**src/rtl/pipe_stage_exe_md.sv**
```systemverilog
// Execute stage: operand muxing, ALU, JAL link path and an iterative
// one-bit-per-cycle multiply/divide unit with HI/LO registers.
module pipe_stage_exe_md #(
    parameter int unsigned WIDTH = 32,
    parameter int unsigned SHW   = 5,
    parameter int unsigned CW    = 6
) (
    input  logic             clock,
    input  logic             reset,
    input  logic             evalid,
    input  logic [3:0]       ealuc,
    input  logic [2:0]       emd,
    input  logic             ealuimm,
    input  logic             eshift,
    input  logic             ejal,
    input  logic [WIDTH-1:0] ea,
    input  logic [WIDTH-1:0] eb,
    input  logic [WIDTH-1:0] eimm,
    input  logic [WIDTH-1:0] epc4,
    input  logic [4:0]       ern0,
    output logic [WIDTH-1:0] ealu,
    output logic [4:0]       ern,
    output logic             estall,
    output logic             ebusy
);

    typedef enum logic {IDLE, BUSY} state_t;

    state_t             state_q, state_d;
    logic [CW-1:0]      cnt_q, cnt_d;
    logic [WIDTH-1:0]   acc_q, acc_d;     // product high half / partial remainder
    logic [WIDTH-1:0]   mq_q, mq_d;       // multiplier / dividend-quotient
    logic [WIDTH-1:0]   opb_q, opb_d;     // multiplicand / divisor magnitude
    logic               div_q, div_d;
    logic               negp_q, negp_d;   // negate product or quotient
    logic               negr_q, negr_d;   // negate remainder
    logic [WIDTH-1:0]   hi_q, hi_d;
    logic [WIDTH-1:0]   lo_q, lo_d;

    logic               md_start, md_class, md_signed, md_divop, issue;
    logic               a_neg, b_neg, div_zero;
    logic [WIDTH-1:0]   mag_a, mag_b;
    logic [WIDTH-1:0]   alu_a, alu_b, alu_y;
    logic [SHW-1:0]     shamt;
    logic [WIDTH:0]     mul_sum, div_sh, div_tr;
    logic [WIDTH-1:0]   acc_n, mq_n;
    logic [2*WIDTH-1:0] prod;

    // Operation decode, issue/stall and operand magnitude preparation
    always_comb begin
        md_start  = (emd >= 3'd1) && (emd <= 3'd4);
        md_class  = (emd >= 3'd1) && (emd <= 3'd6);
        md_signed = (emd == 3'd1) || (emd == 3'd3);
        md_divop  = (emd == 3'd3) || (emd == 3'd4);
        ebusy     = (state_q == BUSY);
        estall    = evalid && md_class && ebusy;
        issue     = evalid && md_start && (state_q == IDLE);
        a_neg     = md_signed && ea[WIDTH-1];
        b_neg     = md_signed && eb[WIDTH-1];
        div_zero  = md_divop && (eb == '0);
        // Divide by zero runs as an unsigned divide of the raw ea by 0, which
        // naturally yields an all-ones quotient and the unmodified ea remainder.
        mag_a     = (a_neg && !div_zero) ? -ea : ea;
        mag_b     = b_neg ? -eb : eb;
    end

    // ALU with shift-amount / immediate operand muxing
    always_comb begin
        alu_a = eshift ? {{(WIDTH-SHW){1'b0}}, eimm[6+SHW-1:6]} : ea;
        alu_b = ealuimm ? eimm : eb;
        shamt = alu_a[SHW-1:0];
        case (ealuc)
            4'd0:    alu_y = alu_a + alu_b;
            4'd1:    alu_y = alu_a - alu_b;
            4'd2:    alu_y = alu_a & alu_b;
            4'd3:    alu_y = alu_a | alu_b;
            4'd4:    alu_y = alu_a ^ alu_b;
            4'd5:    alu_y = alu_b << (WIDTH/2);
            4'd6:    alu_y = alu_b << shamt;
            4'd7:    alu_y = alu_b >> shamt;
            4'd8:    alu_y = $signed(alu_b) >>> shamt;
            4'd9:    alu_y = {{(WIDTH-1){1'b0}}, $signed(alu_a) < $signed(alu_b)};
            4'd10:   alu_y = {{(WIDTH-1){1'b0}}, alu_a < alu_b};
            default: alu_y = '0;
        endcase
    end

    // Result and destination selection
    always_comb begin
        if (ejal)
            ealu = epc4 + WIDTH'(4);
        else if (emd == 3'd5)
            ealu = hi_q;
        else if (emd == 3'd6)
            ealu = lo_q;
        else
            ealu = alu_y;
        ern = md_start ? 5'd0 : (ern0 | {5{ejal}});
    end

    // One iteration step: shift-add multiply or restoring divide
    always_comb begin
        mul_sum = {1'b0, acc_q} + (mq_q[0] ? {1'b0, opb_q} : '0);
        div_sh  = {acc_q, mq_q[WIDTH-1]};
        div_tr  = div_sh - {1'b0, opb_q};
        if (div_q) begin
            if (!div_tr[WIDTH]) begin
                acc_n = div_tr[WIDTH-1:0];
                mq_n  = {mq_q[WIDTH-2:0], 1'b1};
            end else begin
                acc_n = div_sh[WIDTH-1:0];
                mq_n  = {mq_q[WIDTH-2:0], 1'b0};
            end
        end else begin
            acc_n = mul_sum[WIDTH:1];
            mq_n  = {mul_sum[0], mq_q[WIDTH-1:1]};
        end
        prod = {acc_n, mq_n};
    end

    // Mul/div FSM next state and HI/LO write on completion
    always_comb begin
        state_d = state_q;
        cnt_d   = cnt_q;
        acc_d   = acc_q;
        mq_d    = mq_q;
        opb_d   = opb_q;
        div_d   = div_q;
        negp_d  = negp_q;
        negr_d  = negr_q;
        hi_d    = hi_q;
        lo_d    = lo_q;
        case (state_q)
            IDLE: begin
                if (issue) begin
                    state_d = BUSY;
                    cnt_d   = CW'(WIDTH);
                    acc_d   = '0;
                    mq_d    = mag_a;
                    opb_d   = mag_b;
                    div_d   = md_divop;
                    negp_d  = !div_zero && (a_neg ^ b_neg);
                    negr_d  = !div_zero && md_divop && a_neg;
                end
            end
            BUSY: begin
                acc_d = acc_n;
                mq_d  = mq_n;
                cnt_d = cnt_q - CW'(1);
                if (cnt_q == CW'(1)) begin
                    state_d = IDLE;
                    if (div_q) begin
                        lo_d = negp_q ? -mq_n : mq_n;
                        hi_d = negr_q ? -acc_n : acc_n;
                    end else begin
                        {hi_d, lo_d} = negp_q ? -prod : prod;
                    end
                end
            end
            default: state_d = IDLE;
        endcase
    end

    // State, working registers and HI/LO
    always_ff @(posedge clock) begin
        if (reset) begin
            state_q <= IDLE;
            cnt_q   <= '0;
            acc_q   <= '0;
            mq_q    <= '0;
            opb_q   <= '0;
            div_q   <= 1'b0;
            negp_q  <= 1'b0;
            negr_q  <= 1'b0;
            hi_q    <= '0;
            lo_q    <= '0;
        end else begin
            state_q <= state_d;
            cnt_q   <= cnt_d;
            acc_q   <= acc_d;
            mq_q    <= mq_d;
            opb_q   <= opb_d;
            div_q   <= div_d;
            negp_q  <= negp_d;
            negr_q  <= negr_d;
            hi_q    <= hi_d;
            lo_q    <= lo_d;
        end
    end

endmodule

```
**config.mk**
```make
export PLATFORM = ihp-sg13g2
export DESIGN_NAME = pipe_stage_exe_md
export DESIGN_NICKNAME = d
export VERILOG_FILES = /design/src/rtl/pipe_stage_exe_md.sv
export SDC_FILE = /design/constraint.sdc
export NUM_CORES = 1
export LEC_CHECK = 0
export BUFFER_PORTS_ARGS = -buffer_cell sg13g2_buf_2
export CAP_MARGIN = 30
export CORE_ASPECT_RATIO = 1.25
export CORE_MARGIN = 20
export CORE_UTILIZATION = 59
export CTS_BUF_LIST = sg13g2_buf_8
export CTS_CLUSTER_DIAMETER = 60
export CTS_CLUSTER_SIZE = 4
export DETAILED_ROUTE_END_ITERATION = 8
export PLACE_DENSITY = 0.79
export SLEW_MARGIN = 25
export SYNTH_ARGS = -nofsm -noshare
export SYNTH_HDL_FRONTEND = slang
export SYNTH_SLANG_ARGS = --single-unit
```
**constraint.sdc**
```tcl
create_clock -name clock -period 3.8 [get_ports clock]
set_input_delay 0.38 -clock clock [delete_from_list [all_inputs] [get_ports clock]]
set_output_delay 0.38 -clock clock [all_outputs]
set_load 0.01 [all_outputs]
```
* After elaboration in Yosys (flattened, before gate mapping)
Index checks and enable logic that the tools add are counted.
** Word-level totals
- Register bits after elaboration :: 170
- Input bits :: 146
- Output and inout bits :: 39
- Logic and storage cells :: 100
** Operators by class
- $add $sub $neg :: 11
- $lt $le $gt $ge :: 5
- Equality and inequality tests :: 17
- Shifts and indexed selects :: 3
- Mux-type cells :: 28
- Bitwise operators :: 6
- Reductions and logical operators :: 20
** Operator list (number)
- 2-to-1 mux 32 bit :: 17
- case mux 32 bit (11 select lines) :: 1
- negation 32 bit :: 4
- case mux 32 bit (2 select lines) :: 2
- < comparator 32 bit :: 2
- 2-to-1 mux 64 bit :: 1
- negation 64 bit :: 1
- adder 32 x 32 -> 33 bit :: 1
- subtractor 33 x 32 -> 33 bit :: 1
- adder 32 x 3 -> 32 bit (second input constant) :: 1
- adder 32 bit :: 1
- bitwise AND 32 bit :: 1
- logical NOT 32 bit :: 1
- bitwise OR 32 bit :: 1
- << shifter 32 x 5 -> 32 bit :: 1
- right shift 32 x 5 -> 32 bit :: 1
- >>> shifter 32 x 5 -> 32 bit :: 1
- subtractor 32 bit :: 1
- bitwise XOR 32 bit :: 1
- equality test 4 x 3 -> 1 bit (second input constant) :: 4
- logical AND 1 bit :: 13
- equality test 4 bit (second input constant) :: 3
- case mux 6 bit (2 select lines) :: 1
- equality test 3 bit (second input constant) :: 3
- other kinds (20) :: 26

* Logic depth before layout (Yosys ltp)
Gate-level depths: netlist of run 1.
- Depth in word-level cells :: 8
- Gate-level depth with buffers :: 32
- Depth with buffers taken out :: 21

* Worst setup path after synthesis of run 1
OpenSTA, ideal clock, no wires.
- Path type :: in2out
- Start :: input ealuimm
- End :: output ealu[31]
- Arrival time :: 3.294 ns
- Path slack :: 0.126 ns
- Stages :: 28
- Path through :: buf_8 mux2_1 buf_8 nand2b_1 buf_4 a221oi_1 a21o_1 buf_2 a21oi_1 nor4_1 nor3_1 a21o_1 buf_1 a221oi_1 buf_2 nor4_2 or3_1 buf_1 o21ai_1 a21oi_1 a21o_1 buf_4 a21oi_1 nand2b_1 o21ai_1 xnor2_1 a21oi_1 o21ai_1
** On the way
- Cells in the longest elaborated chain, start to end :: 6
- Elaborated cells on any way between the ends :: 13
** Ends and longest elaborated chain
- start, declared :: RTL line 13 : input logic ealuimm,
- 2-to-1 mux 32 bit (*) :: RTL line 70 : alu_b = ealuimm ? eimm : eb;
- subtractor 32 bit (tied with other cells) :: RTL line 74 : 4'd1: alu_y = alu_a - alu_b;
- case mux 32 bit (11 select lines) (*) :: RTL line 72 : case (ealuc)
- 2-to-1 mux 32 bit (*) :: RTL line 94 : else if (emd == 3'd6)
- 2-to-1 mux 32 bit (*) :: RTL line 92 : else if (emd == 3'd5)
- 2-to-1 mux 32 bit (*) :: RTL line 90 : if (ejal)
- end, declared :: RTL line 21 : output logic [WIDTH-1:0] ealu,
Every way passes the cells marked *; elsewhere a longest branch is shown, timed or not.

* Worst setup path after layout of run 1
- Start :: input ealuimm
- End :: output ealu[0]
** On the way
- Cells in the longest elaborated chain, start to end :: 6
- Elaborated cells on any way between the ends :: 15
** Ends and longest elaborated chain (RTL line)
- 2-to-1 mux 32 bit (*) :: 70
- subtractor 32 bit (tied with other cells) :: 74
- case mux 32 bit (11 select lines) (*) :: 72
- 2-to-1 mux 32 bit (*) :: 94
- 2-to-1 mux 32 bit (*) :: 92
- 2-to-1 mux 32 bit (*) :: 90
Marks and branches as above.

==> results of run 1 <==
==> routing by layer <==
metal   wire length (µm)  global-route usage  up-vias
Metal1                 -                   -    16000
Metal2             68100               0.460    15711
Metal3             53500               0.224     3019
Metal4             30300              0.0661      136
Metal5              1030            0.000394        -
==> power by group through the flow <==
stage	sequential (mW)	clock [mW]	combinational (mW)
after global placement	2.57	0	2.35
after CTS	2.55	1.52	2.44
after floorplan	2.54	0	1.63
final	2.55	1.54	2.63
after global routing	2.56	1.61	2.78
after detailed placement	2.57	0	2.38
==> cell usage after synthesis (51+ instances only) <==
library cell and count:
mux2_1 173, dfrbpq_1 170, a21o_1 65, nand4_1 51, a21oi_1 431, inv_1 102, a221oi_1 81, and2_1 73
o21ai_1 390, buf_2 68, xnor2_1 232, nor2_1 510, nand2_1 491, nand3_1 120, buf_1 457, a22oi_1 173
nand2b_1 78, nor3_1 162, xor2_1 63, nor2b_1 108
==> worst max-delay path by stage <==
stage / startpoint / to / slack (ns) / depth (start not counted)
after floorplan: ealuimm / ealu[31] / 0.13 / 28
after global placement: ealuimm / ealu[0] / -0.26 / 28
after detailed placement: ealuimm / ealu[0] / -0.32 / 28
after CTS: ealuimm / ealu[0] / -0.08 / 29
after global routing: ealuimm / ealu[0] / -0.41 / 28
final: ealuimm / ealu[0] / -0.23 / 30
==> registers in the layout (all words and copies together), names as in the netlist <==
name and cells:
cnt_q 6, acc_q 32, hi_q 32, opb_q 32, mq_q 32, div_q 1, negp_q 1, lo_q 32
ebusy 1, negr_q 1
==> layout make-up <==
class | instances | area share
Clock buffer | 49 | 0.0209
Clock inverter | 10 | 0.000983
Inverter | 104 | 0.0104
Multi-Input combinational cell | 3400 | 0.626
Sequential cell | 170 | 0.150
Tie cell | 170 | 0.0223
Timing Repair Buffer | 1124 | 0.169
==> tightest hold or removal path, delay by kind of cell, from the launching register on <==
kind	cells	cell delay, ns
AOI/OAI and AO/OA	1	0.05
DFF	1	0.17
and+or+nand+nor	1	0.04
==> stage by stage <==
step / hold WS, ns / instance area (µm²)
2_1_floorplan: 0.261 / 49100
3_3_place_gp: 0.283 / 52400
3_5_place_dp: 0.287 / 52400
4_1_cts: 0.269 / 54300
5_1_grt: 0.271 / 55400
6_report: 0.295 / 55400
==> what timing repair did <==
item | 4_1_cts | 5_1_grt
pin swaps | 66 | 182
setup endpoints to repair | 30 | 73
setup buffers | 55 | 67
endpoints found under the hold margin | 0 | 0
resized for setup | 58 | 150
==> cells by family (layout without fill, tap and decap cells) <==
family                 after synthesis  after routing
flip-flops                         170            170
other                                1            170
buffers and inverters              678           1287
multiplexers                       177            177
XOR/XNOR                           295            295
AO/OA/AOI/OAI                     1145           1145
AND/OR/NAND/NOR                   1783           1783
==> results.tsv, run 1 <==
stage	metric	value	unit
outcome	outcome	finished with violations	
outcome	failing checks	fanout limit, setup timing	
clock_network	clock tree buffer depth	3	
yosys	post-synthesis mux area share	0.0681	
power	share of power burned in registers	0.380	
worst_setup_path	worst path required time	3.42	ns
yosys	cell count after synthesis	4249	
power	Int Pwr	4.49	mW
grt	vias in the first global route	30250	
clock_network	Clock Sinks	170	
place	Placement Setup Slack	-0.318	ns
timing	Worst Tran Pin Value	0.796	ns
worst_setup_path	crit-path most repeated cell	buf_2	
floorplanning	Die X	295	µm
place	DPL Wire Length	126	mm
yosys	Seq cells post-synth	170	
detailed_routing	DRC Markers	0	
worst_setup_path	Setup Crit Path Kind	primary input to output pin	
final_layout	area of the multi-input gates	0.0347	mm²
final_layout	# diodes	0	
yosys	Top FF cell, synth	dfrbpq_1	
place	gp weighted congestion	0.691	
worst_setup_path	CP Max Fanout	8	
floorplanning	Core Region	0.0798	mm²
timing	Final Max Tran Viols	0	
yosys	yosys warns	1	
yosys	largest area contributor in the netlist	dfrbpq_1	
yosys	Area contributors post-synth	dfrbpq_1 17%, a21oi_1 8.2%, nor2_1 7.7%	
grt	GRT Overall Usage	0.180	
worst_setup_path	critical path launch point type	primary input	
place	IO buf count	184	
worst_setup_path	critical path's top delay family	compound AO/OA/AOI/OAI gates	
detailed_routing	wire per inst	30.4	µm
worst_setup_path	reg-to-reg critical path startpoint	opb_q[1]$_SDFFE_PP0P_	
final_layout	commonest cells after routing, fill and taps aside	782 x buf_1, 489 x nor2_1, 468 x nand2_1, 390 x o21ai_1, 390 x a21oi_1	
hold_path	worst hold stages	2	
yosys	area share of and/or/nand/nor cells after synthesis	0.315	
power	peak supply drop	6.52	mV
final_layout	Core Util, Final	0.694	
floorplanning	Initial Util	0.599	
timing	Final TNS setup	-2.81	ns
floorplanning	Tapcells	0	
detailed_routing	Pre-antenna DRT Iters	5	
yosys	post-synth top area share	0.174	
timing	endpoints failing setup	28	
clock_network	CTS tree	built	
hold_path	Hold/Removal Path Class	register to register	
power	clock share of power	0.229	
final_layout	layout cell share with drive strength beyond 1	0.111	
yosys	Compound-Gate Fraction of Synth Area	0.238	
final_layout	commonest non-fill, non-tap cell in the layout	buf_1	
yosys	Mean Syn Cell Area	11.3	µm²
floorplanning	Ports	185	
detailed_routing	drt via density	6.94	
final_layout	Non-Filler Instances	5027	
place	dpl cells	4868	
clock_network	Root Driver	buf_8	
worst_setup_path	Crit path largest cell delay	0.26	ns
clock_network	htree depth	5	
timing	Peak Freq	248	MHz
clock_network	hold_buf cts	0	
yosys	XOR/XNOR Fraction of Synth Area	0.0895	
worst_setup_path	FF-to-FF End	hi_q[31]$_SDFFE_PP0P_	
yosys	sequential area share after synthesis	0.174	
grt	Congestion Overflow GR	0	
final_layout	Nets	5165	
detailed_routing	drt first-iter violations	3763	
hold_path	hold path start	lo_q[11]$_SDFFE_PP0P_	
power	P_leak	1800	nW
power	PwrDens	121	mW/mm²
grt	initial antenna violation count	0	
timing	RSZ-0062 raised after global routing	yes	
timing	Max Clock Skew	0.00831	ns
floorplanning	row count	83	
power	Switching Share	0.331	
yosys	Distinct cells, synth	45	
worst_setup_path	Arrival @ worst endpoint	3.65	ns
timing	max-fanout violation count	1	
timing	Slew HR	0.683	
yosys	largest family of logic cells by synthesized area	simple AND/OR/NAND/NOR gates	
yosys	Synth Cell Area	0.0478	mm²
timing	Fin. Hold Viols	0	
timing	final setup margin	-0.231	ns
detailed_routing	Routed Antenna Nets	0	
timing	Period Utilization, post-route	1.06	
final_layout	Layout area overhead	15.7	%
floorplanning	Die Span Y	358	µm
power	Logic pwr share	0.391	
worst_setup_path	Worst Setup End Kind	output pin	
worst_setup_path	Reg2Reg Depth	28	
floorplanning	Die ar.	0.106	mm²
grt	pin count of the biggest net entering global routing	17	
worst_setup_path	CP max-delay cell	o21ai_1	
clock_network	Clk Latency, worst-skew pair	0.32	ns
final_layout	fill count	4289	
clock_network	TritonCTS buffer count	49	
power	total design power	6.72	mW
run	Max-Cap Viols	0	
detailed_routing	via count	34866	
detailed_routing	Total Wirelength	153	mm
worst_setup_path	Crit path buffers/inverters	9	
grt	first-pass GRT wire length	219	mm
worst_setup_path	Reg2Reg Setup Slack	-0.16	ns
timing	Min Clock Period, post-route	4.03	ns
hold_path	hold endpoint	lo_q[11]$_SDFFE_PP0P_	
power	Psw	2.22	mW
final_layout	sequential cell area	0.00833	mm²
clock_network	Worst-path clk slew	0.03	ns
No activity file was read; power rests on OpenSTA's default activity.
==> run 2, diff against run 1 <==
Settings changed: RECOVER_POWER from default to 25.
==> results.tsv, run 2 (synthesis gave the netlist of run 1 again) <==
stage	metric	value	unit
outcome	outcome	finished with violations	
outcome	failing checks	fanout limit, setup timing	
final_layout	Core Util, Final	0.693	
final_layout	commonest cells after routing, fill and taps aside	792 x buf_1, 489 x nor2_1, 468 x nand2_1, 390 x o21ai_1, 390 x a21oi_1	
clock_network	Worst-path clk slew	0.03	ns
place	DP Area	0.0524	mm²
clock_network	Root Driver	buf_8	
power	P_leak	1800	nW
place	gp weighted congestion	0.691	
floorplanning	Die Span Y	358	µm
hold_path	Hold/Removal Path Class	register to register	
timing	endpoints failing setup	29	
floorplanning	Core Region	0.0798	mm²
power	Psw	2.22	mW
worst_setup_path	Arrival @ worst endpoint	3.68	ns
place	IO buf count	184	
timing	Min Clock Period, post-route	4.06	ns
worst_setup_path	Worst Setup End Kind	output pin	
run	Max-Cap Viols	0	
grt	GRT Overall Usage	0.180	
clock_network	hold_buf cts	0	
timing	Final Max Tran Viols	0	
detailed_routing	Metal3 wire length	53.5	mm
floorplanning	Die ar.	0.106	mm²
floorplanning	Die X	295	µm
timing	final setup margin	-0.260	ns
floorplanning	row count	83	
timing	Peak Freq	246	MHz
grt	initial antenna violation count	0	
clock_network	TritonCTS buffer count	49	
worst_setup_path	CP max-delay cell	o21ai_1	
detailed_routing	DRC Markers	0	
detailed_routing	Routed Antenna Nets	0	
timing	Period Utilization, post-route	1.07	
timing	Worst Tran Pin Value	0.797	ns
power	clock share of power	0.229	
detailed_routing	drt via density	6.95	
detailed_routing	Pre-antenna DRT Iters	5	
worst_setup_path	CP Max Fanout	8	
detailed_routing	wire per inst	30.4	µm
detailed_routing	drt first-iter violations	3960	
power	share of power burned in registers	0.380	
worst_setup_path	critical path launch point type	primary input	
clock_network	Clk Latency, worst-skew pair	0.32	ns
final_layout	Layout area overhead	15.6	%
worst_setup_path	worst path required time	3.42	ns
final_layout	commonest non-fill, non-tap cell in the layout	buf_1	
floorplanning	Ports	185	
floorplanning	Tapcells	0	
detailed_routing	via count	34942	
place	DPL Wire Length	126	mm
clock_network	clock tree buffer depth	3	
timing	Fin. Hold Viols	0	
power	PwrDens	121	mW/mm²
final_layout	# diodes	0	
worst_setup_path	Setup Crit Path Kind	primary input to output pin	
clock_network	Clock Sinks	170	
power	Logic pwr share	0.391	
worst_setup_path	Crit path largest cell delay	0.27	ns
power	total design power	6.72	mW
detailed_routing	Metal4 WL	30.2	mm
clock_network	CTS tree	built	
final_layout	Nets	5165	
clock_network	htree depth	5	
power	Int Pwr	4.49	mW
timing	RSZ-0062 raised after global routing	yes	
final_layout	fill count	4305	
place	Placement Setup Slack	-0.318	ns
timing	Max Clock Skew	0.00953	ns
detailed_routing	Metal2 wire length	68.5	mm
grt	pin count of the biggest net entering global routing	17	
final_layout	layout cell share with drive strength beyond 1	0.108	
detailed_routing	Total Wirelength	153	mm
grt	first-pass GRT wire length	219	mm
grt	vias in the first global route	30250	
timing	Slew HR	0.682	
timing	max-fanout violation count	1	
power	Switching Share	0.331	
power	peak supply drop	6.52	mV
final_layout	final instance area	0.0553	mm²
floorplanning	Initial Util	0.599	
grt	Congestion Overflow GR	0	
==> run 2: cell types whose count changed in the layout (fill, tap and decap cells not counted) <==
cell / previous run / this run
and3_1: 19 / 20
and3_2: 3 / 2
buf_1: 782 / 792
buf_2: 298 / 288
nor3_1: 144 / 146
nor3_2: 24 / 22
nor4_1: 26 / 28
nor4_2: 19 / 17
==> run 2: path summary, 6_finish.rpt <==
check                                      startpoint                     to  slack (ns)  depth (start not counted)
worst max-delay path                          ealuimm                ealu[0]       -0.26                         30
worst min-delay path            lo_q[11]$_SDFFE_PP0P_  lo_q[11]$_SDFFE_PP0P_        0.29                          2
worst max register to register  opb_q[1]$_SDFFE_PP0P_  hi_q[30]$_SDFFE_PP0P_       -0.15                         25
worst min register to register  lo_q[11]$_SDFFE_PP0P_  lo_q[11]$_SDFFE_PP0P_        0.29                          2
==> run 2: power by group through the flow <==
stage                     Sequential [mW]  Combinational (mW)  Clock [mW]
after CTS                            2.55                2.44        1.52
after global placement               2.57                2.35           0
after global routing                 2.56                2.78        1.61
after detailed placement             2.57                2.38           0
final                                2.55                2.62        1.54
after floorplan                      2.54                1.63           0
==> run 2: final cells by class <==
cell class              instances  area (µm²)  area share
clock inverters                10        54.4    0.000984
multi-input cells            3400       34600       0.626
flip-flops and latches        170        8330       0.151
repair buffers               1124        9340       0.169
tie cells                     170        1230      0.0223
inverters                     104         575      0.0104
clock buffers                  49        1160      0.0209
==> run 2: layer usage <==
| metal | vias to the layer above | global-route usage | share of wire |
|---|---|---|---|
| Metal4 | 136 | 0.0661 | 0.20 |
| Metal1 | 15992 | - | - |
| Metal3 | 3074 | 0.224 | 0.35 |
| Metal5 | - | 0.000394 | 0.0055 |
| Metal2 | 15740 | 0.460 | 0.45 |
==> run 2: worst max-delay path, delay by kind of cell <==
family / cells / cell delay (ns)
buf+inv: 9 / 0.95
compound gates: 11 / 1.24
mux: 1 / 0.21
simple gates: 9 / 0.91
==> run 2: timing repair <==
| item | CTS | global route |
|---|---|---|
| setup endpoints to repair | 30 | 73 |
| pin swaps | 66 | 182 |
| gates resized for setup | 58 | 150 |
| setup buffers | 55 | 67 |
==> run 2: per-stage QoR <==
step | setup TNS [ns] | instances | hold WS [ns]
final | -3.06 | 5027 | 0.295
after detailed placement | -3.30 | 4868 | 0.287
after global placement | -1.70 | 4868 | 0.283
after CTS | -0.205 | 4981 | 0.269
after floorplan | 0 | 4418 | 0.261
after global routing | -17.00 | 5027 | 0.271
==> run 3, diff against run 2 <==
Settings changed: PLACE_DENSITY 0.79 to default, PLACE_DENSITY_LB_ADDON from default to 0.1.
==> results.tsv, run 3 (synthesis gave the netlist of run 1 again) <==
stage	metric	value	unit
grt	vias in the first global route	30362	
power	Switching Share	0.329	
final_layout	# diodes	0	
grt	pin count of the biggest net entering global routing	17	
worst_setup_path	Crit path largest cell delay	0.22	ns
timing	Final Max Tran Viols	0	
floorplanning	row count	83	
timing	max-fanout violation count	1	
worst_setup_path	crit-path most repeated cell	o21ai_1	
clock_network	CTS tree	built	
power	PwrDens	120	mW/mm²
power	Psw	2.20	mW
worst_setup_path	CP Max Fanout	8	
final_layout	area of the multi-input gates	0.0346	mm²
timing	Period Utilization, post-route	1.09	
worst_setup_path	reg-to-reg critical path startpoint	opb_q[1]$_SDFFE_PP0P_	
floorplanning	Ports	185	
floorplanning	Die X	295	µm
hold_path	worst hold stages	2	
detailed_routing	drt first-iter violations	3398	
detailed_routing	Pre-antenna DRT Iters	5	
worst_setup_path	CP endpoint	ealu[31]	
timing	Slew HR	0.750	
hold_path	Hold/Removal Path Class	primary input to register	
timing	final setup margin	-0.339	ns
place	DPL Wire Length	131	mm
outcome	outcome	finished with violations	
clock_network	TritonCTS buffer count	49	
clock_network	Clock Sinks	170	
worst_setup_path	Worst Setup End Kind	output pin	
power	Logic pwr share	0.390	
clock_network	Root Driver	buf_8	
detailed_routing	wire per inst	30.4	µm
outcome	failing checks	fanout limit, setup timing	
clock_network	clock tree buffer depth	3	
final_layout	fill count	4522	
place	Placement Setup Slack	-0.368	ns
timing	endpoints failing setup	21	
final_layout	commonest cells after routing, fill and taps aside	860 x buf_1, 491 x nor2_1, 476 x nand2_1, 396 x a21oi_1, 390 x o21ai_1	
timing	Max Clock Skew	0.0138	ns
floorplanning	Die Span Y	358	µm
worst_setup_path	CP max-delay cell	nor4_1	
worst_setup_path	Setup Crit Path Kind	primary input to output pin	
clock_network	htree depth	5	
grt	initial antenna violation count	0	
grt	first-pass GRT wire length	224	mm
worst_setup_path	Arrival @ worst endpoint	3.76	ns
final_layout	commonest non-fill, non-tap cell in the layout	buf_1	
detailed_routing	drt via density	6.80	
final_layout	layout cell share with drive strength beyond 1	0.103	
timing	Final TNS setup	-2.33	ns
power	peak supply drop	6.33	mV
timing	Fin. Hold Viols	0	
worst_setup_path	FF-to-FF End	hi_q[18]$_SDFFE_PP0P_	
timing	RSZ-0062 raised after global routing	yes	
worst_setup_path	Reg2Reg Setup Slack	-0.06	ns
detailed_routing	DRC Markers	0	
floorplanning	Initial Util	0.599	
clock_network	Clk Latency, worst-skew pair	0.32	ns
worst_setup_path	critical path's top delay family	compound AO/OA/AOI/OAI gates	
power	share of power burned in registers	0.382	
clock_network	hold_buf cts	0	
worst_setup_path	Crit path buffers/inverters	10	
timing	Worst Tran Pin Value	0.626	ns
clock_network	Worst-path clk slew	0.03	ns
final_layout	sequential cell area	0.00833	mm²
power	Int Pwr	4.49	mW
timing	Min Clock Period, post-route	4.14	ns
final_layout	Layout area overhead	16.1	%
worst_setup_path	Worst Setup SP	ealuimm	
power	clock share of power	0.228	
final_layout	Nets	5228	
place	gp weighted congestion	0.730	
floorplanning	Tapcells	0	
grt	Congestion Overflow GR	0	
grt	GRT Overall Usage	0.186	
worst_setup_path	critical path launch point type	primary input	
floorplanning	Core Region	0.0798	mm²
detailed_routing	via count	34606	
detailed_routing	Total Wirelength	155	mm
place	IO buf count	184	
floorplanning	Die ar.	0.106	mm²
worst_setup_path	Reg2Reg Depth	24	
detailed_routing	Routed Antenna Nets	0	
run	Max-Cap Viols	0	
worst_setup_path	worst path required time	3.42	ns
worst_setup_path	WP depth	31	
power	P_leak	1730	nW
timing	Peak Freq	242	MHz
run 3: final cells by class:
| cell class | instances | area share |
|---|---|---|
| Multi-Input combinational cell | 3400 | 0.623 |
| Timing Repair Buffer | 1187 | 0.173 |
| Sequential cell | 170 | 0.150 |
| Tie cell | 170 | 0.0222 |
| Clock buffer | 49 | 0.0208 |
| Inverter | 104 | 0.0103 |
| Clock inverter | 10 | 0.000980 |
run 3: power groups by stage:
stage / Sequential, mW / Clock (mW) / Combinational, mW
CTS: 2.55 / 1.52 / 2.44
floorplan: 2.54 / 0 / 1.63
global placement: 2.57 / 0 / 2.36
finish: 2.55 / 1.53 / 2.60
global route: 2.56 / 1.61 / 2.78
detailed placement: 2.57 / 0 / 2.38
run 3: metal layers:
metal,wire length [µm],GRT usage
Metal5,498,0
Metal2,71600,0.484
Metal4,27900,0.0579
Metal3,54700,0.232
run 3: how the worst min path moves through the flow:
stage,slack (ns),end,start
after floorplan,0.26,hi_q[21]$_SDFFE_PP0P_,hi_q[21]$_SDFFE_PP0P_
after global placement,0.29,lo_q[5]$_SDFFE_PP0P_,lo_q[5]$_SDFFE_PP0P_
after detailed placement,0.29,lo_q[2]$_SDFFE_PP0P_,lo_q[2]$_SDFFE_PP0P_
after CTS,0.19,cnt_q[4]$_SDFFE_PP0P_,reset
after global routing,0.14,cnt_q[4]$_SDFFE_PP0P_,reset
final,0.21,cnt_q[4]$_SDFFE_PP0P_,reset
run 3: what timing repair did:
item | 4_1_cts | 5_1_grt
endpoints found under the setup margin | 38 | 60
gates resized for setup | 59 | 114
pin swaps | 63 | 161
setup buffers | 54 | 65
run 3: per-stage QoR:
stage	utilization	std cells	power, mW	instance area [µm²]	hold slack, ns
final	0.696	5090	6.68	55500	0.215
after global placement	0.660	4927	4.93	52700	0.286
after CTS	0.685	5036	6.51	54700	0.186
after global routing	0.696	5090	6.94	55500	0.142
after detailed placement	0.660	4927	4.95	52700	0.288
after floorplan	-	4418	4.17	49100	0.261
